The PDK used here is IHP SG13G2 with a modified .lib file: the timing, capacitance and power values were changed, while the .lef, .gds and wire RC files are unchanged. All results below are for the modified .lib, and differ from what the original PDK gives.

<file path="config.mk">
export PLATFORM = ihp-sg13g2
export DESIGN_NAME = fp_round_pack
export DESIGN_NICKNAME = d
export VERILOG_FILES = /design/src/rtl/fp_round_pack.sv
export SDC_FILE = /design/constraint.sdc
export NUM_CORES = 1
export LEC_CHECK = 0
export BUFFER_PORTS_ARGS = -buffer_cell sg13g2_buf_2
export CAP_MARGIN = 0
export CORE_AREA = 30 30 165 168
export DETAILED_ROUTE_END_ITERATION = 10
export DIE_AREA = 0 0 195 198
export LIB_FILES = /design/modified/sg13g2_stdcell_typ_1p20V_25C.lib
export PLACE_DENSITY = 0.87
export SYNTH_ARGS = -nofsm -noshare
export SYNTH_HDL_FRONTEND = slang
export SYNTH_SLANG_ARGS = --single-unit
</file>
<file path="constraint.sdc">
create_clock -name clk -period 2.08 [get_ports clk]
set_clock_uncertainty 0.05 [all_clocks]
set_input_delay 0.104 -clock clk [delete_from_list [all_inputs] [get_ports clk]]
set_output_delay 0.104 -clock clk [all_outputs]
set_load 0.1 [all_outputs]
</file>
<file path="src/rtl/fp_round_pack.sv">
// fp_round_pack: binary32 output stage. Takes an unpacked adder result,
// denormalises tiny values one bit per cycle, rounds, saturates on overflow
// and packs to a 32-bit word behind valid/ready handshakes.
module fp_round_pack #(
  parameter int MAX_SHIFT = 25
) (
  input  logic        clk,
  input  logic        rst,
  input  logic        in_valid,
  output logic        in_ready,
  input  logic [2:0]  rounding_mode,
  input  logic        in_nan,
  input  logic        in_inf,
  input  logic        in_zero,
  input  logic        in_sign,
  input  logic [9:0]  in_exponent,
  input  logic [23:0] in_significand,
  input  logic        in_guard,
  input  logic        in_sticky,
  output logic        out_valid,
  input  logic        out_ready,
  output logic [31:0] result,
  output logic        flag_overflow,
  output logic        flag_underflow,
  output logic        flag_inexact
);
  localparam int CW = $clog2(MAX_SHIFT + 1);
  localparam logic signed [11:0] MAX_S = 12'(MAX_SHIFT);

  typedef enum logic [1:0] {IDLE, SHIFT, ROUND, DONE} state_t;
  state_t state, state_nxt;

  logic               sign_q, guard_q, sticky_q, tiny_q;
  logic [2:0]         mode_q;
  logic [23:0]        sig_q;
  logic signed [11:0] exp_q;   // 12 bits: +511 input plus a rounding carry must not wrap
  logic [CW-1:0]      cnt_q;

  logic               accept, special, tiny_in;
  logic signed [11:0] exp_in, deficit;
  logic [CW-1:0]      cnt_init;
  logic [31:0]        special_word;

  assign in_ready  = (state == IDLE) && !rst;
  assign out_valid = (state == DONE);
  assign accept    = in_ready && in_valid;
  assign special   = in_nan | in_inf | in_zero;
  assign exp_in    = {{2{in_exponent[9]}}, in_exponent};
  assign deficit   = -12'sd126 - exp_in;
  assign tiny_in   = exp_in < -12'sd126;
  assign cnt_init  = (deficit > MAX_S) ? CW'(MAX_SHIFT) : CW'(deficit);

  // NaN wins over inf, inf over zero; NaN is always the positive quiet NaN
  always_comb begin
    special_word = {in_sign, 31'd0};
    if (in_nan)      special_word = 32'h7FC0_0000;
    else if (in_inf) special_word = {in_sign, 8'hFF, 23'd0};
  end

  // rounding and packing of the (possibly denormalised) held operand
  logic               inc, up_ovf, ovf;
  logic [24:0]        sum;
  logic [23:0]        sig_r;
  logic signed [11:0] exp_r;
  logic [31:0]        packed_word;
  always_comb begin
    case (mode_q)
      3'd0:    inc = guard_q & (sticky_q | sig_q[0]);
      3'd1:    inc = guard_q;
      3'd2:    inc = !sign_q & (guard_q | sticky_q);
      3'd3:    inc = sign_q & (guard_q | sticky_q);
      default: inc = 1'b0;
    endcase
    sum   = {1'b0, sig_q} + {24'd0, inc};
    sig_r = sum[23:0];
    exp_r = exp_q;
    if (sum[24]) begin
      sig_r = sum[24:1];
      exp_r = exp_q + 12'sd1;
    end
    ovf    = exp_r > 12'sd127;
    up_ovf = (mode_q == 3'd0) || (mode_q == 3'd1) ||
             (mode_q == 3'd2 && !sign_q) || (mode_q == 3'd3 && sign_q);
    if (ovf)
      packed_word = up_ovf ? {sign_q, 8'hFF, 23'd0} : {sign_q, 8'hFE, 23'h7F_FFFF};
    else if (!sig_r[23])
      packed_word = {sign_q, 8'd0, sig_r[22:0]};
    else
      packed_word = {sign_q, 8'(exp_r + 12'sd127), sig_r[22:0]};
  end

  // state register
  always_ff @(posedge clk or posedge rst) begin
    if (rst) state <= IDLE;
    else     state <= state_nxt;
  end

  // next-state: specials skip rounding, tiny values detour through SHIFT
  always_comb begin
    state_nxt = state;
    case (state)
      IDLE:  if (accept) state_nxt = special ? DONE : (tiny_in ? SHIFT : ROUND);
      SHIFT: if (cnt_q == CW'(1)) state_nxt = ROUND;
      ROUND: state_nxt = DONE;
      DONE:  if (out_ready) state_nxt = IDLE;
      default: state_nxt = IDLE;
    endcase
  end

  // operand capture, denormalising shift and result/flag registers
  always_ff @(posedge clk or posedge rst) begin
    if (rst) begin
      sign_q <= 1'b0; guard_q <= 1'b0; sticky_q <= 1'b0; tiny_q <= 1'b0;
      mode_q <= '0; sig_q <= '0; exp_q <= '0; cnt_q <= '0;
      result <= '0; flag_overflow <= 1'b0; flag_underflow <= 1'b0; flag_inexact <= 1'b0;
    end else begin
      case (state)
        IDLE: if (accept) begin
          sign_q   <= in_sign;
          mode_q   <= rounding_mode;
          sig_q    <= in_significand;
          guard_q  <= in_guard;
          sticky_q <= in_sticky;
          exp_q    <= exp_in;
          tiny_q   <= tiny_in;
          cnt_q    <= cnt_init;
          if (special) begin
            result         <= special_word;
            flag_overflow  <= 1'b0;
            flag_underflow <= 1'b0;
            flag_inexact   <= 1'b0;
          end
        end
        SHIFT: begin
          sticky_q <= sticky_q | guard_q;
          guard_q  <= sig_q[0];
          sig_q    <= sig_q >> 1;
          exp_q    <= exp_q + 12'sd1;
          cnt_q    <= cnt_q - CW'(1);
        end
        ROUND: begin
          result         <= packed_word;
          flag_overflow  <= ovf;
          flag_inexact   <= guard_q | sticky_q | ovf;
          flag_underflow <= tiny_q & (guard_q | sticky_q | ovf);
        end
        default: ;
      endcase
    end
  end
endmodule
</file>
<file path="ihp-sg13g2_excerpts/config.mk">
# From ihp-sg13g2/config.mk (excerpt)
# A value set with ?= is a default, which the design's own settings replace.
export DONT_USE_CELLS += \
sg13g2_lgcp_1 \
sg13g2_sighold \
sg13g2_slgcp_1 \
sg13g2_dfrbp_2
export CORE_MARGIN ?= 17.5
export PLACE_DENSITY ?= 0.65
export MIN_ROUTING_LAYER    ?= Metal2
export MAX_ROUTING_LAYER    ?= Metal5
</file>
<file path="ihp-sg13g2_excerpts/tech.lef">
# From ihp-sg13g2/lef/sg13g2_tech.lef (excerpt)
LAYER Metal1
  TYPE ROUTING ;
  DIRECTION HORIZONTAL ;
  PITCH 0.42 ;
  WIDTH 0.16 ;
END Metal1
LAYER Metal2
  TYPE ROUTING ;
  DIRECTION VERTICAL ;
  PITCH 0.48 ;
  WIDTH 0.20 ;
END Metal2
LAYER Metal3
  TYPE ROUTING ;
  DIRECTION HORIZONTAL ;
  PITCH 0.42 ;
  WIDTH 0.20 ;
END Metal3
LAYER Metal4
  TYPE ROUTING ;
  DIRECTION VERTICAL ;
  PITCH 0.48 ;
  WIDTH 0.20 ;
END Metal4
LAYER Metal5
  TYPE ROUTING ;
  DIRECTION HORIZONTAL ;
  PITCH 0.42 ;
  WIDTH 0.20 ;
END Metal5
# From ihp-sg13g2/lef/sg13g2_stdcell.lef (excerpt)
SITE CoreSite
  CLASS CORE ;
  SIZE 0.48 BY 3.78 ;
END CoreSite
</file>
<file path="ihp-sg13g2_excerpts/setRC.tcl">
# From ihp-sg13g2/setRC.tcl (excerpt)
# Resistance in kohm and capacitance in pF, per um of wire. Final timing uses extracted values instead.
set_layer_rc -layer Metal2 -resistance 2.53519E-03 -capacitance 1.69121E-04
set_layer_rc -layer Metal3 -resistance 1.54329E-03 -capacitance 1.82832E-04
set_layer_rc -layer Metal4 -resistance 6.31424E-04 -capacitance 1.66454E-04
set_layer_rc -layer Metal5 -resistance 6.84051E-04 -capacitance 8.57431E-05
set_wire_rc -signal -resistance 2.07259E-03 -capacitance 1.73072E-04
set_wire_rc -clock -resistance 2.48603E-03 -capacitance 1.44812E-04
</file>
<file path="ihp-sg13g2_excerpts/modified/cells.lib">
/* modified .lib (not the original values) */
/* An excerpt, not the whole library; the values are the modified ones that the flow read. It holds,
   for a selection of cell families, the type with the most total area after synthesis (run 1). It
   also covers part of the worst setup path after layout (run 1). Some of that path's arcs have
   their delay table, with only the index points near the path's slews and loads. Further tables are
   examples, with their first few index points only. Everything else is left out. */
/* /design/modified/sg13g2_stdcell_typ_1p20V_25C.lib (modified) */
library (sg13g2_stdcell_typ_1p20V_25C) {
  delay_model : table_lookup;
  capacitive_load_unit (1,pf);
  leakage_power_unit : "1pW";
  time_unit : "1ns";
  voltage_unit : "1V";
  input_threshold_pct_fall : 50;
  input_threshold_pct_rise : 50;
  nom_voltage : 1.2;
  output_threshold_pct_fall : 50;
  output_threshold_pct_rise : 50;
  slew_lower_threshold_pct_fall : 20;
  slew_lower_threshold_pct_rise : 20;
  slew_upper_threshold_pct_fall : 80;
  slew_upper_threshold_pct_rise : 80;
  power_lut_template (POWER_7x7ds1) {
    variable_1 : input_transition_time;
    variable_2 : total_output_net_capacitance;
  }
  lu_table_template (TIMING_DELAY_7x7ds1) {
    variable_1 : input_net_transition;
    variable_2 : total_output_net_capacitance;
  }
  power_lut_template (passive_POWER_7x1ds1) {
    variable_1 : input_transition_time;
  }
  cell (sg13g2_a21oi_1) {
    area : 9.072;
    cell_leakage_power : 147.675;
    pin (Y) {
      direction : "output";
      function : "!((A1*A2)+B1)";
      timing () {
        related_pin : "A1";
        timing_sense : negative_unate;
        timing_type : combinational;
        cell_rise (TIMING_DELAY_7x7ds1) {
          index_1 ("0.0186, 0.0966, 0.174");
          index_2 ("0.001, 0.0234");
          values ( \
            "0.0295534, 0.112583", \
            "0.0457681, 0.133032", \
            "0.0546441, 0.150225" \
          );
        }
      }
    }
    pin (A1) {
      direction : "input";
      capacitance : 0.00316462;
    }
    pin (A2) {
      direction : "input";
      capacitance : 0.00320196;
    }
    pin (B1) {
      direction : "input";
      capacitance : 0.0030222;
    }
  }
  cell (sg13g2_and2_1) {
    area : 9.072;
    cell_leakage_power : 214.672;
    pin (X) {
      direction : "output";
      function : "(A*B)";
    }
    pin (A) {
      direction : "input";
      capacitance : 0.00261884;
    }
    pin (B) {
      direction : "input";
      capacitance : 0.0026122;
    }
  }
  cell (sg13g2_and4_2) {
    area : 16.3296;
    pin (X) {
      direction : "output";
      function : "(A*B*C*D)";
      timing () {
        related_pin : "C";
        timing_sense : positive_unate;
        timing_type : combinational;
        cell_rise (TIMING_DELAY_7x7ds1) {
          index_1 ("0.0966, 0.174");
          index_2 ("0.001, 0.0468");
          values ( \
            "0.233655, 0.353972", \
            "0.262003, 0.383712" \
          );
        }
      }
    }
    pin (A) {
      direction : "input";
      capacitance : 0.00244488;
    }
    pin (B) {
      direction : "input";
      capacitance : 0.00256736;
    }
    pin (C) {
      direction : "input";
      capacitance : 0.0025651;
    }
    pin (D) {
      direction : "input";
      capacitance : 0.00257201;
    }
  }
  cell (sg13g2_buf_1) {
    area : 7.2576;
    cell_leakage_power : 202.983;
    pin (X) {
      direction : "output";
      function : "A";
    }
    pin (A) {
      direction : "input";
      capacitance : 0.00215022;
    }
  }
  cell (sg13g2_buf_2) {
    area : 9.072;
    pin (X) {
      direction : "output";
      function : "A";
      timing () {
        related_pin : "A";
        timing_sense : positive_unate;
        timing_type : combinational;
        cell_rise (TIMING_DELAY_7x7ds1) {
          index_1 ("0.0186, 0.0966");
          index_2 ("0.001, 0.0468, 0.078");
          values ( \
            "0.0420512, 0.0946515, 0.127475", \
            "0.0701313, 0.123542, 0.15633" \
          );
        }
      }
    }
    pin (A) {
      direction : "input";
      capacitance : 0.0024883;
    }
  }
  cell (sg13g2_dfrbpq_1) {
    area : 48.9888;
    cell_leakage_power : 908.718;
    pin (Q) {
      direction : "output";
      function : "IQ";
      timing () {
        related_pin : "CLK";
        timing_sense : non_unate;
        timing_type : rising_edge;
        cell_rise (TIMING_DELAY_7x7ds1) {
          index_1 ("0.0186, 0.0966");
          index_2 ("0.0234, 0.039");
          values ( \
            "0.1994, 0.238385", \
            "0.233732, 0.272821" \
          );
        }
      }
    }
    pin (CLK) {
      direction : "input";
      capacitance : 0.00288047;
      internal_power () {
        rise_power (passive_POWER_7x1ds1) {
          index_1 ("0.0186, 0.0966");
          values ( \
            "0.0194424, 0.0187625" \
          );
        }
      }
    }
    pin (D) {
      direction : "input";
      capacitance : 0.0014764;
    }
    pin (RESET_B) {
      direction : "input";
      capacitance : 0.00529013;
    }
    ff (IQ,IQN) {
      clear : "RESET_B'";
      clocked_on : "CLK";
      next_state : "D";
    }
  }
  cell (sg13g2_inv_1) {
    area : 5.4432;
    cell_leakage_power : 89.4645;
    pin (Y) {
      direction : "output";
      function : "!(A)";
      timing () {
        related_pin : "A";
        timing_sense : negative_unate;
        timing_type : combinational;
        cell_rise (TIMING_DELAY_7x7ds1) {
          index_1 ("0.0186, 0.0966");
          index_2 ("0.001, 0.0234, 0.039");
          values ( \
            "0.0238551, 0.0984804, 0.148639", \
            "0.0462067, 0.14776, 0.199917" \
          );
        }
      }
    }
    pin (A) {
      direction : "input";
      capacitance : 0.0031542;
    }
  }
  cell (sg13g2_mux2_1) {
    area : 18.144;
    cell_leakage_power : 283.29;
    pin (X) {
      direction : "output";
      function : "(!S*A0)+(S*A1)";
      timing () {
        related_pin : "A0";
        timing_sense : positive_unate;
        timing_type : combinational;
        cell_rise (TIMING_DELAY_7x7ds1) {
          index_1 ("0.0186, 0.0966");
          index_2 ("0.001, 0.0234");
          values ( \
            "0.0692086, 0.131073", \
            "0.100319, 0.162475" \
          );
        }
      }
    }
    pin (A0) {
      direction : "input";
      capacitance : 0.00325324;
    }
    pin (A1) {
      direction : "input";
      capacitance : 0.00337499;
    }
    pin (S) {
      direction : "input";
      capacitance : 0.00590886;
    }
  }
  cell (sg13g2_nand2_1) {
    area : 7.2576;
    cell_leakage_power : 186.052;
    pin (Y) {
      direction : "output";
      function : "!(A*B)";
      internal_power () {
        related_pin : "B";
        rise_power (POWER_7x7ds1) {
          index_1 ("0.0186, 0.0966");
          index_2 ("0.001, 0.0234");
          values ( \
            "0.00366367, 0.00394077", \
            "0.00337715, 0.0036851" \
          );
        }
      }
    }
    pin (A) {
      direction : "input";
      capacitance : 0.00334768;
    }
    pin (B) {
      direction : "input";
      capacitance : 0.00345462;
    }
  }
  cell (sg13g2_nand4_1) {
    area : 10.8864;
    pin (Y) {
      direction : "output";
      function : "!(A*B*C*D)";
      timing () {
        related_pin : "A";
        timing_sense : negative_unate;
        timing_type : combinational;
        cell_fall (TIMING_DELAY_7x7ds1) {
          index_1 ("0.0186, 0.0966");
          index_2 ("0.001, 0.0234");
          values ( \
            "0.0599993, 0.248021", \
            "0.087448, 0.282976" \
          );
        }
      }
      timing () {
        related_pin : "C";
        timing_sense : negative_unate;
        timing_type : combinational;
        cell_fall (TIMING_DELAY_7x7ds1) {
          index_1 ("0.0966, 0.174");
          index_2 ("0.001, 0.0234");
          values ( \
            "0.110082, 0.301457", \
            "0.128901, 0.328829" \
          );
        }
      }
    }
    pin (A) {
      direction : "input";
      capacitance : 0.00333039;
    }
    pin (B) {
      direction : "input";
      capacitance : 0.00349199;
    }
    pin (C) {
      direction : "input";
      capacitance : 0.00351372;
    }
    pin (D) {
      direction : "input";
      capacitance : 0.00347923;
    }
  }
  cell (sg13g2_nor2_1) {
    area : 7.2576;
    cell_leakage_power : 135.995;
    pin (Y) {
      direction : "output";
      function : "!(A+B)";
      timing () {
        related_pin : "A";
        timing_sense : negative_unate;
        timing_type : combinational;
        cell_rise (TIMING_DELAY_7x7ds1) {
          index_1 ("0.0186, 0.0966, 0.174");
          index_2 ("0.001, 0.0234");
          values ( \
            "0.0314609, 0.129688", \
            "0.049208, 0.15303", \
            "0.058851, 0.173397" \
          );
        }
      }
    }
    pin (A) {
      direction : "input";
      capacitance : 0.0031319;
    }
    pin (B) {
      direction : "input";
      capacitance : 0.00300663;
    }
  }
  cell (sg13g2_o21ai_1) {
    area : 9.072;
    cell_leakage_power : 184.894;
    pin (Y) {
      direction : "output";
      function : "!((A1+A2)*B1)";
      timing () {
        related_pin : "A1";
        timing_sense : negative_unate;
        timing_type : combinational;
        cell_fall (TIMING_DELAY_7x7ds1) {
          index_1 ("0.0186, 0.0966, 0.174");
          index_2 ("0.001, 0.0234");
          values ( \
            "0.0352205, 0.107452", \
            "0.0556413, 0.134182", \
            "0.0683134, 0.156786" \
          );
        }
      }
      timing () {
        related_pin : "A2";
        timing_sense : negative_unate;
        timing_type : combinational;
        cell_rise (TIMING_DELAY_7x7ds1) {
          index_1 ("0.0966, 0.174");
          index_2 ("0.001, 0.0234");
          values ( \
            "0.066802, 0.191514", \
            "0.0824919, 0.217964" \
          );
        }
      }
      internal_power () {
        related_pin : "B1";
        rise_power (POWER_7x7ds1) {
          index_1 ("0.0186, 0.0966, 0.174");
          index_2 ("0.001, 0.0234");
          values ( \
            "0.0032624, 0.00425173", \
            "0.00296696, 0.00379705", \
            "0.0032526, 0.00351839" \
          );
        }
      }
    }
    pin (A1) {
      direction : "input";
      capacitance : 0.00475389;
    }
    pin (A2) {
      direction : "input";
      capacitance : 0.00471025;
    }
    pin (B1) {
      direction : "input";
      capacitance : 0.00452558;
    }
  }
  cell (sg13g2_or2_1) {
    area : 9.072;
    cell_leakage_power : 191.875;
    pin (X) {
      direction : "output";
      function : "(A+B)";
      timing () {
        related_pin : "A";
        timing_sense : positive_unate;
        timing_type : combinational;
        cell_rise (TIMING_DELAY_7x7ds1) {
          index_1 ("0.0186, 0.0966");
          index_2 ("0.001, 0.0234");
          values ( \
            "0.038893, 0.0844153", \
            "0.064536, 0.110419" \
          );
        }
      }
    }
    pin (A) {
      direction : "input";
      capacitance : 0.00229594;
    }
    pin (B) {
      direction : "input";
      capacitance : 0.00213632;
    }
  }
  cell (sg13g2_xnor2_1) {
    area : 14.5152;
    cell_leakage_power : 446.016;
    pin (Y) {
      direction : "output";
      function : "!(A^B)";
      timing () {
        related_pin : "A";
        timing_sense : non_unate;
        timing_type : combinational;
        cell_rise (TIMING_DELAY_7x7ds1) {
          index_1 ("0.0186, 0.0966");
          index_2 ("0.001, 0.0234");
          values ( \
            "0.0511323, 0.17523", \
            "0.0770215, 0.205468" \
          );
        }
      }
    }
    pin (A) {
      direction : "input";
      capacitance : 0.00680237;
    }
    pin (B) {
      direction : "input";
      capacitance : 0.00615686;
    }
  }
}
</file>
Results with the modified .lib:
# == Cells and area after synthesis (run 1), for the excerpt's cell types ==
# synth_cells_by_type
cell_type,count,area_um2
dfrbpq_1,85,4164.0
o21ai_1,88,798.3
nand2_1,77,558.8
a21oi_1,56,508.0
and2_1,36,326.6
buf_1,37,268.5
nor2_1,35,254.0
xnor2_1,14,203.2
inv_1,29,157.9
nand4_1,13,141.5
buf_2,10,90.7
mux2_1,5,90.7
or2_1,8,72.6
and4_2,1,16.3
types not in the excerpt (20),123,1559.7
total,617,9211.0

# == Worst setup path after layout (run 1), arc by arc ==
# With extracted wires. A load is pins plus wire; the timer also models wire resistance, so a delay can differ from the table's value at that load.
# layout_path_start
path_kind,register to register
launch_clk_at_ns,0.2408
# layout_arcs
cell_type,arc,edge_in_out,wire_delay_in_ns,input_transition_ns,output_load_pF,cell_delay_ns
dfrbpq_1,CLK -> Q,rise -> rise,0.0000,0.0244,0.0266,0.2100
and4_2,C -> X,rise -> rise,0.0001,0.1025,0.0187,0.2823
and3_2,C -> X,rise -> rise,0.0003,0.0856,0.0179,0.2222
nand4_1,A -> Y,rise -> fall,0.0003,0.0742,0.0218,0.2589
o21ai_1,A1 -> Y,fall -> rise,0.0004,0.2783,0.0076,0.1415
nand4_1,C -> Y,rise -> fall,0.0001,0.1000,0.0077,0.1681
o21ai_1,A2 -> Y,fall -> rise,0.0001,0.1317,0.0036,0.0890
buf_2,A -> X,rise -> rise,0.0000,0.0665,0.0458,0.1107
buf_1,A -> X,rise -> rise,0.0010,0.0767,0.0512,0.1630
o21ai_1,A1 -> Y,rise -> fall,0.0009,0.1598,0.0045,0.0794
# layout_path_end
t_arrival_ns,1.9689
t_required_ns,2.1610
setup_slack_ns,0.1921

Results with the modified .lib:
==> qor.yml, run 1 <==
sta:
  drv_fanout: 1
  finalSetupViolCount: 0
  report.final.slew_viol_count: 0
  relSlewSlack_pct: 84.0
  fmax_mhz: 530
  period_needed_ns: 1.89
  tightest_slew_ns: 0.402
  setup_ws_ns: 0.192
  rsz0062_at_grt: "no"
  fin_hold_ws_ns: 0.0147
  post-route-period-util_pct: 90.8
  finalSetupTns_ns: 0
  hold_violations: 0
yosys:
  yosysSeqAreaShare_pct: 45.2
  syn_inst: 617
  yosysTopAreaCellShare_pct: 45.2
  yosysWarnings: 1
  synth_seq_cells: 85
  synth.distinct_cells: 34
  synth_ff_type: "dfrbpq_1"
  yosys.area.top_type: "dfrbpq_1"
  synth.area.top_cells: "dfrbpq_1, o21ai_1, nand2_1, a21oi_1, and2_1"
  synth.avg_cell_area_um2: 14.9
  syn_nets: 664
  syn_area_um2: 9210
placed_design:
  dp_hpwl_um: 16400
  placedCellCount: 694
  port_buffers: 83
  place_area_um2: 9690
  preCtsSetupSlack_ns: 0.213
  place_congestion: 0.533
die:
  die_h_um: 198
  core-area_um2: 18300
  taps: 0
  num_io_pins: 84
  row_count: 36
  dieArea_um2: 38600
  die_w_um: 195
  initial_core_util_pct: 50.4
clock_network:
  cts_made_buffers: 17
  cts-htree-levels: 4
  insertion_delay_ns: 0.25
  clkSinkCount: 85
  cts.clk_slew.worst_paths_ns: 0.02
  cts-root-buf: "buf_4"
  ctsLongestPathBuffers: 2
  cts_tree: "built"
  postCtsSetupRepairBufs: 0
status:
  outcome: "finished, violations left"
  violations: "fanout limit"
setup_path:
  required_ns: 2.16
  start_kind: "flop"
  cp_max_fo: 8
  worstSetupEndpointType: "flop"
  timing.reg2reg.setup_slack_ns: 0.19
  worst-setup-path-type: "reg -> reg"
  arrival_ns: 1.97
drt:
  viasPerCell: 6.59
  vias: 4841
  drt-initial-drc-count: 427
  wl_per_cell_um: 27.9
  first_pass_iters: 4
  postRouteWirelength_um: 20500
  drc: 0
  ant_nets: 0
layout:
  n_antenna_cell: 0
  mostFrequentLayoutCells: "o21ai_1, buf_2, dfrbpq_1, nand2_1, a21oi_1"
  final_nets: 773
  fillers: 998
  fin_cells: 735
  syn_to_final_growth_pct: 12.4
  layout_commonest_cell: "o21ai_1"
  fin_area_um2: 10400
  drive_gt1_share_pct: 14.7
grt:
  gr-usage-all-layers_pct: 7.10
  grt_pass1_wl_um: 31900
  grt_pass1_vias: 4736
  grt_overflow: 0
  grt_start_max_net_pins: 17
  antenna_found_initial: 0
worst_hold_path:
  hold_path_class: "in -> reg"
power:
  power.density_nw_per_um2: 1110
  p_leak_nw: 750
  peakVddDrop_mv: 19.2
flow_run:
  maxCapViolations: 0
==> report_power, final <==
part	total (mW)	switching, mW	internal [mW]
Sequential	6.26	0.478	5.78
Clock	1.08	0.439	0.645
Combinational	4.12	2.67	1.45
==> worst paths after layout <==
kind | from | endpoint | cells after the start
max | sig_q[1]$_DFFE_PP0P_ | result[3]$_DFFE_PP0P_ | 9
min | in_exponent[8] | exp_q[8]$_DFFE_PP0P_ | 3
max reg2reg | sig_q[1]$_DFFE_PP0P_ | result[3]$_DFFE_PP0P_ | 9
min reg2reg | cnt_q[4]$_DFFE_PP0P_ | cnt_q[4]$_DFFE_PP0P_ | 1
max in group asynchronous | rst | sig_q[8]$_DFFE_PP0P_ | 5
min in group asynchronous | rst | state[0]$_DFFE_PP0P_ | 2
==> routing by layer <==
metal | vias up | GRT usage, % | wire length (µm)
Metal3 | 182 | 9.91 | 8140
Metal1 | 2404 | - | -
Metal2 | 2255 | 19.6 | 11400
Metal5 | - | 0 | 0
Metal4 | 0 | 0.0458 | 987
==> critical path: stages, from the launching register on <==
cell and delay [ns]:
dfrbpq_1 0.21, and4_2 0.28, and3_2 0.22, nand4_1 0.26, o21ai_1 0.14, nand4_1 0.17
o21ai_1 0.09, buf_2 0.11, buf_1 0.16, o21ai_1 0.08
==> flip-flops by register name, summed over array words and instances (netlist names) <==
name            cells
mode_q              3
cnt_q               5
sign_q              1
flag_inexact        1
tiny_q              1
guard_q             1
state               2
sticky_q            1
result             32
exp_q              12
sig_q              24
flag_underflow      1
flag_overflow       1
==> cells by family after synthesis <==
kind of cell | Yosys count | synth area share [%]
xor gates and xnor gates | 24 | 3.78
AOI/OAI and AO/OA | 175 | 18.2
buffers and inverters | 87 | 8.84
and+or+nand+nor | 241 | 23.0
muxes | 5 | 0.985
DFF | 85 | 45.2
==> cells in the mapped netlist (9+ instances only) <==
library cell,count
a21o_1,9
and2_1,36
nand4_1,13
o21ai_1,88
inv_1,29
buf_1,37
dfrbpq_1,85
nand2_1,77
buf_2,10
xor2_1,10
a22oi_1,18
nor3_1,13
nand2b_1,11
nand3_1,19
nor2_1,35
xnor2_1,14
a21oi_1,56
==> through the flow <==
stage	util [%]	power, mW
finish	56.6	11.5
global route	56.6	11.9
CTS	56.6	11.5
detailed placement	53.0	10.4
global placement	53.0	10.2
floorplan	-	9.72
==> layout make-up <==
type,instances,area (µm²),share of cell area [%]
flip-flops and latches,85,4160,40.2
clock inverters,11,59.9,0.578
repair buffers,148,1350,13.0
inverters,29,158,1.52
multi-input cells,445,4230,40.9
clock buffers,17,392,3.78
==> repair_timing <==
| action | 4_1_cts | 5_1_grt |
|---|---|---|
| endpoints found under the hold margin | 12 | 0 |
| hold buffers | 13 | 0 |
| gates resized for setup | 0 | 0 |
Note: power is estimated with default switching activity, not from simulation.
==> run 2: changes to the inputs <==
--- a/config.mk
+++ b/config.mk
@@ -7,11 +7,11 @@
 export LEC_CHECK = 0
 export BUFFER_PORTS_ARGS = -buffer_cell sg13g2_buf_2
 export CAP_MARGIN = 0
-export CORE_AREA = 30 30 165 168
+export CORE_AREA = 30 30 183 186
 export DETAILED_ROUTE_END_ITERATION = 10
-export DIE_AREA = 0 0 195 198
+export DIE_AREA = 0 0 213 216
 export LIB_FILES = /design/modified/sg13g2_stdcell_typ_1p20V_25C.lib
-export PLACE_DENSITY = 0.87
+export PLACE_DENSITY = 0.72
 export SYNTH_ARGS = -nofsm -noshare
 export SYNTH_HDL_FRONTEND = slang
 export SYNTH_SLANG_ARGS = --single-unit
Results with the modified .lib:
==> qor.yml, run 2 (synthesis gave the netlist of run 1 again) <==
drt:
  drt-initial-drc-count: 205  # -52%
  ant_nets: 0  # unchanged
  viasPerCell: 6.13  # -6.9%
  first_pass_iters: 4  # unchanged
  drc: 0  # unchanged
  wl_per_cell_um: 27.3  # -2.2%
  postRouteWirelength_um: 20100  # -2.1%
  vias: 4515  # -6.7%
layout:
  layout_commonest_cell: "o21ai_1"
  drive_gt1_share_pct: 14.5  # -0.16 points
  mostFrequentLayoutCells: "o21ai_1, dfrbpq_1, buf_2, nand2_1, buf_1"
  n_antenna_cell: 0  # unchanged
  seqCellArea_um2: 4160  # unchanged
  fillers: 1469  # +47%
  final_nets: 774  # +0.13%
  largest_register_ffs: 32  # unchanged
  syn_to_final_growth_pct: 15.7
  regMostFlops: "result"
  largestRegisters: "result (32), sig_q (24), exp_q (12)"
  multi_input_area_um2: 4230  # unchanged
clock_network:
  postCtsSetupRepairBufs: 0  # unchanged
  cts-root-buf: "buf_8"
  ctsLongestPathBuffers: 2  # unchanged
  cts_made_buffers: 17  # unchanged
  clkSinkCount: 85  # unchanged
  insertion_delay_ns: 0.21  # -0.04 ns
  cts_tree: "built"
  cts.clk_slew.worst_paths_ns: 0.02  # about the same
  cts_resized: 0  # unchanged
  cts-htree-levels: 4  # unchanged
sta:
  hold_violations: 0  # unchanged
  finalSetupTns_ns: 0  # unchanged
  finalSetupViolCount: 0  # unchanged
  relSlewSlack_pct: 88.0  # +4.1 points
  fmax_mhz: 522  # -1.4%
  period_needed_ns: 1.91  # +0.0264 ns
  rsz0062_at_grt: "no"
  drv_fanout: 1  # unchanged
  tightest_slew_ns: 0.300  # -0.102 ns
  post-route-period-util_pct: 92.0  # +1.3 points
  report.final.slew_viol_count: 0  # unchanged
setup_path:
  start_kind: "flop"
  worst-setup-path-type: "reg -> reg"
  arrival_ns: 1.96  # about the same
  worstSetupEndpointType: "flop"
  cp_max_fo: 8  # unchanged
  required_ns: 2.12  # -0.04 ns
worst_hold_path:
  hold_path_class: "in -> reg"
grt:
  top_usage_layer: "Metal2"
  grt_pass1_wl_um: 30400  # -4.7%
  metal4_usage_pct: 0.177  # +0.13 points
  gr-usage-metal2_pct: 14.5  # -5.1 points
  gr-usage-all-layers_pct: 5.75  # -1.3 points
  grt_start_max_net_pins: 17  # unchanged
  use_metal3_pct: 8.85  # -1.1 points
  grt_pass1_vias: 4501  # -5.0%
  grt_overflow: 0  # unchanged
  antenna_found_initial: 0  # unchanged
die:
  die_w_um: 213  # +9.2%
  initial_core_util_pct: 38.9  # -11 points
  num_io_pins: 84  # unchanged
  core-area_um2: 23700  # +29%
  die_h_um: 216  # +9.1%
  taps: 0  # unchanged
  dieArea_um2: 46000  # +19%
  row_count: 41  # +14%
placed_design:
  port_buffers: 83  # unchanged
  dp_hpwl_um: 16100  # -2.2%
  place_congestion: 0.517  # -3.1%
power:
  power.density_nw_per_um2: 1140  # +2.7%
  peakVddDrop_mv: 9.94  # -48%
  p_leak_nw: 1130  # +50%
  p_total_mw: 12.1  # +5.7%
status:
  outcome: "finished, violations left"
  violations: "fanout limit"
flow_run:
  maxCapViolations: 0  # unchanged
-- run 2: worst paths after layout --
kind	startpoint	end	slack, ns	depth (start not counted)
worst max-delay path	sig_q[1]$_DFFE_PP0P_	result[0]$_DFFE_PP0P_	0.17	9
worst min-delay path	in_significand[22]	sig_q[22]$_DFFE_PP0P_	0.01	3
worst max register to register	sig_q[1]$_DFFE_PP0P_	result[0]$_DFFE_PP0P_	0.17	9
worst min register to register	flag_inexact$_DFFE_PP0P_	flag_inexact$_DFFE_PP0P_	0.20	1
max in group asynchronous	rst	sig_q[8]$_DFFE_PP0P_	1.22	5
min in group asynchronous	rst	sig_q[19]$_DFFE_PP0P_	0.22	2
-- run 2: power breakdown --
part | total (mW) | switching [mW] | internal [mW]
clock | 1.79 | 0.525 | 1.26
combinational | 4.09 | 2.63 | 1.46
sequential | 6.24 | 0.454 | 5.79
total | 12.1 | 3.61 | 8.51
-- run 2: repair_timing --
item | CTS | global route
hold endpoints to repair | 6 | 0
endpoints found under the setup margin | 0 | 0
hold buffers | 6 | 0
-- run 2: critical path, cell delays in order, from the launching register on --
cell      delay (ns)
dfrbpq_1        0.21
and4_2          0.28
and3_2          0.22
nand4_1         0.28
o21ai_1         0.15
nand4_1         0.17
o21ai_1         0.09
buf_2           0.12
buf_1           0.17
o21ai_1         0.07
-- run 2: layout make-up --
| cell class | instances | share of cell area, % |
|---|---|---|
| clock buffer | 17 | 7.03 |
| clock inverter | 11 | 0.562 |
| inverter | 29 | 1.48 |
| multi-input combinational | 445 | 39.7 |
| sequential | 85 | 39.1 |
| timing repair buffer | 149 | 12.1 |
-- run 2: routing by layer --
metal	wire (µm)	share of wire [%]
Metal3	8650	43
Metal5	0	0
Metal2	10700	53
Metal4	748	3.7
-- run 2: stage by stage --
| step | setup WS (ns) | utilization [%] | std cells | area (µm²) | hold slack (ns) |
|---|---|---|---|---|---|
| final | 0.166 | 45.0 | 736 | 10700 | 0.0118 |
| after global routing | 0.0117 | 45.0 | 736 | 10700 | 0.00370 |
| after CTS | 0.188 | 45.0 | 736 | 10700 | 0.000750 |
| after detailed placement | 0.200 | 41.2 | 702 | 9750 | 0.193 |
| after global placement | 0.310 | 41.2 | 702 | 9750 | 0.191 |
| after floorplan | 0.00407 | - | 617 | 9210 | 0.143 |
==> run 3: changes to the inputs <==
==> config.mk (replaced) <==
export PLATFORM = ihp-sg13g2
export DESIGN_NAME = fp_round_pack
export DESIGN_NICKNAME = d
export VERILOG_FILES = /design/src/rtl/fp_round_pack.sv
export SDC_FILE = /design/constraint.sdc
export NUM_CORES = 1
export LEC_CHECK = 0
export CAP_MARGIN = 25
export CORE_AREA = 30 30 183 186
export DETAILED_ROUTE_END_ITERATION = 10
export DIE_AREA = 0 0 213 216
export DONT_BUFFER_PORTS = 1
export LIB_FILES = /design/modified/sg13g2_stdcell_typ_1p20V_25C.lib
export PLACE_DENSITY = 0.65
export SYNTH_ARGS = -nofsm -noshare
export SYNTH_HDL_FRONTEND = slang
export SYNTH_SLANG_ARGS = --single-unit
==> constraint.sdc (replaced) <==
create_clock -name clk -period 2.2 [get_ports clk]
set_clock_uncertainty 0.05 [all_clocks]
set_input_delay 0.11 -clock clk [delete_from_list [all_inputs] [get_ports clk]]
set_output_delay 0.11 -clock clk [all_outputs]
set_load 0.1 [all_outputs]
Results with the modified .lib:
==> qor.yml, run 3 (synthesis gave the netlist of run 1 again) <==
status:
  outcome: "finished, violations left"
  violations: "fanout limit"
drt:
  drt-initial-drc-count: 280  # +37%
  postRouteWirelength_um: 20700  # +3.2%
  ant_nets: 0  # unchanged
  drt-metal2-wl_um: 10900  # +1.9%
  wl_per_cell_um: 31.3  # +15%
  vias: 4478  # -0.82%
  metal4_wirelength_um: 711  # -4.9%
  viasPerCell: 6.77  # +10%
  first_pass_iters: 5  # +1
  wl_metal3_um: 9120  # +5.4%
  drc: 0  # unchanged
layout:
  largest_register_ffs: 32  # unchanged
  mostFrequentLayoutCells: "o21ai_1, dfrbpq_1, nand2_1, a21oi_1, buf_1"
  fin_cells: 661  # -10%
  drive_gt1_share_pct: 3.48  # -11 points
  fillers: 1443  # -1.8%
  largestRegisters: "result (32), sig_q (24), exp_q (12)"
  utilization_pct: 42.7  # -2.4 points
  regMostFlops: "result"
  n_antenna_cell: 0  # unchanged
  final_nets: 699  # -9.7%
  layout_commonest_cell: "o21ai_1"
  syn_to_final_growth_pct: 9.53
setup_path:
  cp_max_fo: 8  # unchanged
  crit_slowest_cell: "and4_1"
  crit_buf_inv: 2  # unchanged
  slowest_delay_ns: 0.35  # +0.07 ns
  worst-setup-path-type: "reg -> reg"
  start_kind: "flop"
  cp_top_family: "simple AND/OR/NAND/NOR gates"
  required_ns: 2.24  # +0.12 ns
  worstSetupEndpointType: "flop"
  arrival_ns: 2.00  # +0.04 ns
  worstPathCellList: "and4_2 -> and3_2 -> nand4_1 -> o21ai_1 -> and4_1 -> buf_1 -> buf_1 -> a21oi_1 -> o21ai_1"
sta:
  fmax_mhz: 511  # -2.2%
  hold_violations: 0  # unchanged
  fin_hold_ws_ns: 0.0211  # +0.00937 ns
  finalSetupTns_ns: 0  # unchanged
  tightest_slew_ns: 0.438  # +0.138 ns
  drv_fanout: 1  # unchanged
  period_needed_ns: 1.96  # +0.0435 ns
  rsz0062_at_grt: "no"
  post-route-period-util_pct: 89.0  # -3.0 points
  relSlewSlack_pct: 82.5  # -5.5 points
  report.final.slew_viol_count: 0  # unchanged
  finalSetupViolCount: 0  # unchanged
power:
  power.density_nw_per_um2: 1120  # -1.5%
  peakVddDrop_mv: 19.8  # +100%
  p_leak_nw: 1170  # +3.8%
clock_network:
  clkSinkCount: 85  # unchanged
  cts_made_buffers: 17  # unchanged
  cts.clk_slew.worst_paths_ns: 0.02  # about the same
  cts_tree: "built"
  cts-htree-levels: 4  # unchanged
  cts-root-buf: "buf_8"
  ctsLongestPathBuffers: 2  # unchanged
  insertion_delay_ns: 0.21  # about the same
die:
  row_count: 41  # unchanged
  dieArea_um2: 46000  # unchanged
  initial_core_util_pct: 38.9  # unchanged
  die_w_um: 213  # unchanged
  core-area_um2: 23700  # unchanged
  taps: 0  # unchanged
  die_h_um: 216  # unchanged
  num_io_pins: 84  # unchanged
grt:
  antenna_found_initial: 0  # unchanged
  grt_overflow: 0  # unchanged
  grt_pass1_wl_um: 31900  # +5.1%
  grt_start_max_net_pins: 17  # unchanged
  gr-usage-all-layers_pct: 6.05  # +0.30 points
  grt_pass1_vias: 4561  # +1.3%
worst_hold_path:
  hold_path_class: "in -> reg"
flow_run:
  maxCapViolations: 0  # unchanged
placed_design:
  port_buffers: 0  # -100%
  dp_hpwl_um: 16600  # +3.6%
  place_congestion: 0.520  # +0.74%
  placedCellCount: 614  # -13%
## run 3: changes by cell type in the layout (fill, tap and decap cells not counted)
cell,previous run,this run
buf_1,58,54
buf_2,85,0
buf_8,1,2
dlygate4sd3_1,6,19
## run 3: where the power goes
group / internal (mW) / switching, mW
logic: 1.21 / 1.47
registers: 5.47 / 1.45
clock network: 1.19 / 0.502
total: 7.88 / 3.42
## run 3: repair_timing
action,4_1_cts,5_1_grt
endpoints found under the hold margin,21,0
hold buffers,19,0
resized for setup,0,0
setup buffers,0,0
## run 3: path summary, 6_finish.rpt
path / endpoint / start / cells past startpoint / slack, ns
min in group asynchronous: sig_q[21]$_DFFE_PP0P_ / rst / 1 / 0.15
max in group asynchronous: exp_q[5]$_DFFE_PP0P_ / rst / 3 / 1.54
max reg2reg: result[2]$_DFFE_PP0P_ / sig_q[1]$_DFFE_PP0P_ / 9 / 0.24
min: sig_q[15]$_DFFE_PP0P_ / in_significand[15] / 3 / 0.02
max: result[2]$_DFFE_PP0P_ / sig_q[1]$_DFFE_PP0P_ / 9 / 0.24
min reg2reg: flag_underflow$_DFFE_PP0P_ / tiny_q$_DFFE_PP0P_ / 1 / 0.20
## run 3: area by class of cell
type                    instances  area (µm²)  share of cell area, %
clock inverters                11        59.9                  0.593
clock buffers                  17         749                   7.43
multi-input cells             445        4230                   42.0
inverters                      29         158                   1.56
flip-flops and latches         85        4160                   41.3
repair buffers                 74         726                   7.19
## run 3: metal layers
layer   vias to the layer above  global-route usage, %  part of all wire, %
Metal4                        0                  0.279                  3.4
Metal2                     2103                   15.0                   53
Metal1                     2256                      -                    -
Metal5                        -                      0                    0
Metal3                      119                   9.48                   44
## run 3: through the flow
stage / total power [mW] / cell area (µm²) / setup WS, ns
final: 11.3 / 10100 / 0.242
after global placement: 9.54 / 8970 / 0.362
after CTS: 11.3 / 10100 / 0.254
after floorplan: 9.19 / 9210 / 0.118
after detailed placement: 9.61 / 8970 / 0.247
after global routing: 11.7 / 10100 / 0.104
## run 3: worst register-to-register path: stages (launching register included)
cell and delay (ns):
dfrbpq_1 0.21, and4_2 0.28, and3_2 0.22, nand4_1 0.25, o21ai_1 0.15, and4_1 0.35
buf_1 0.14, buf_1 0.10, a21oi_1 0.03, o21ai_1 0.07
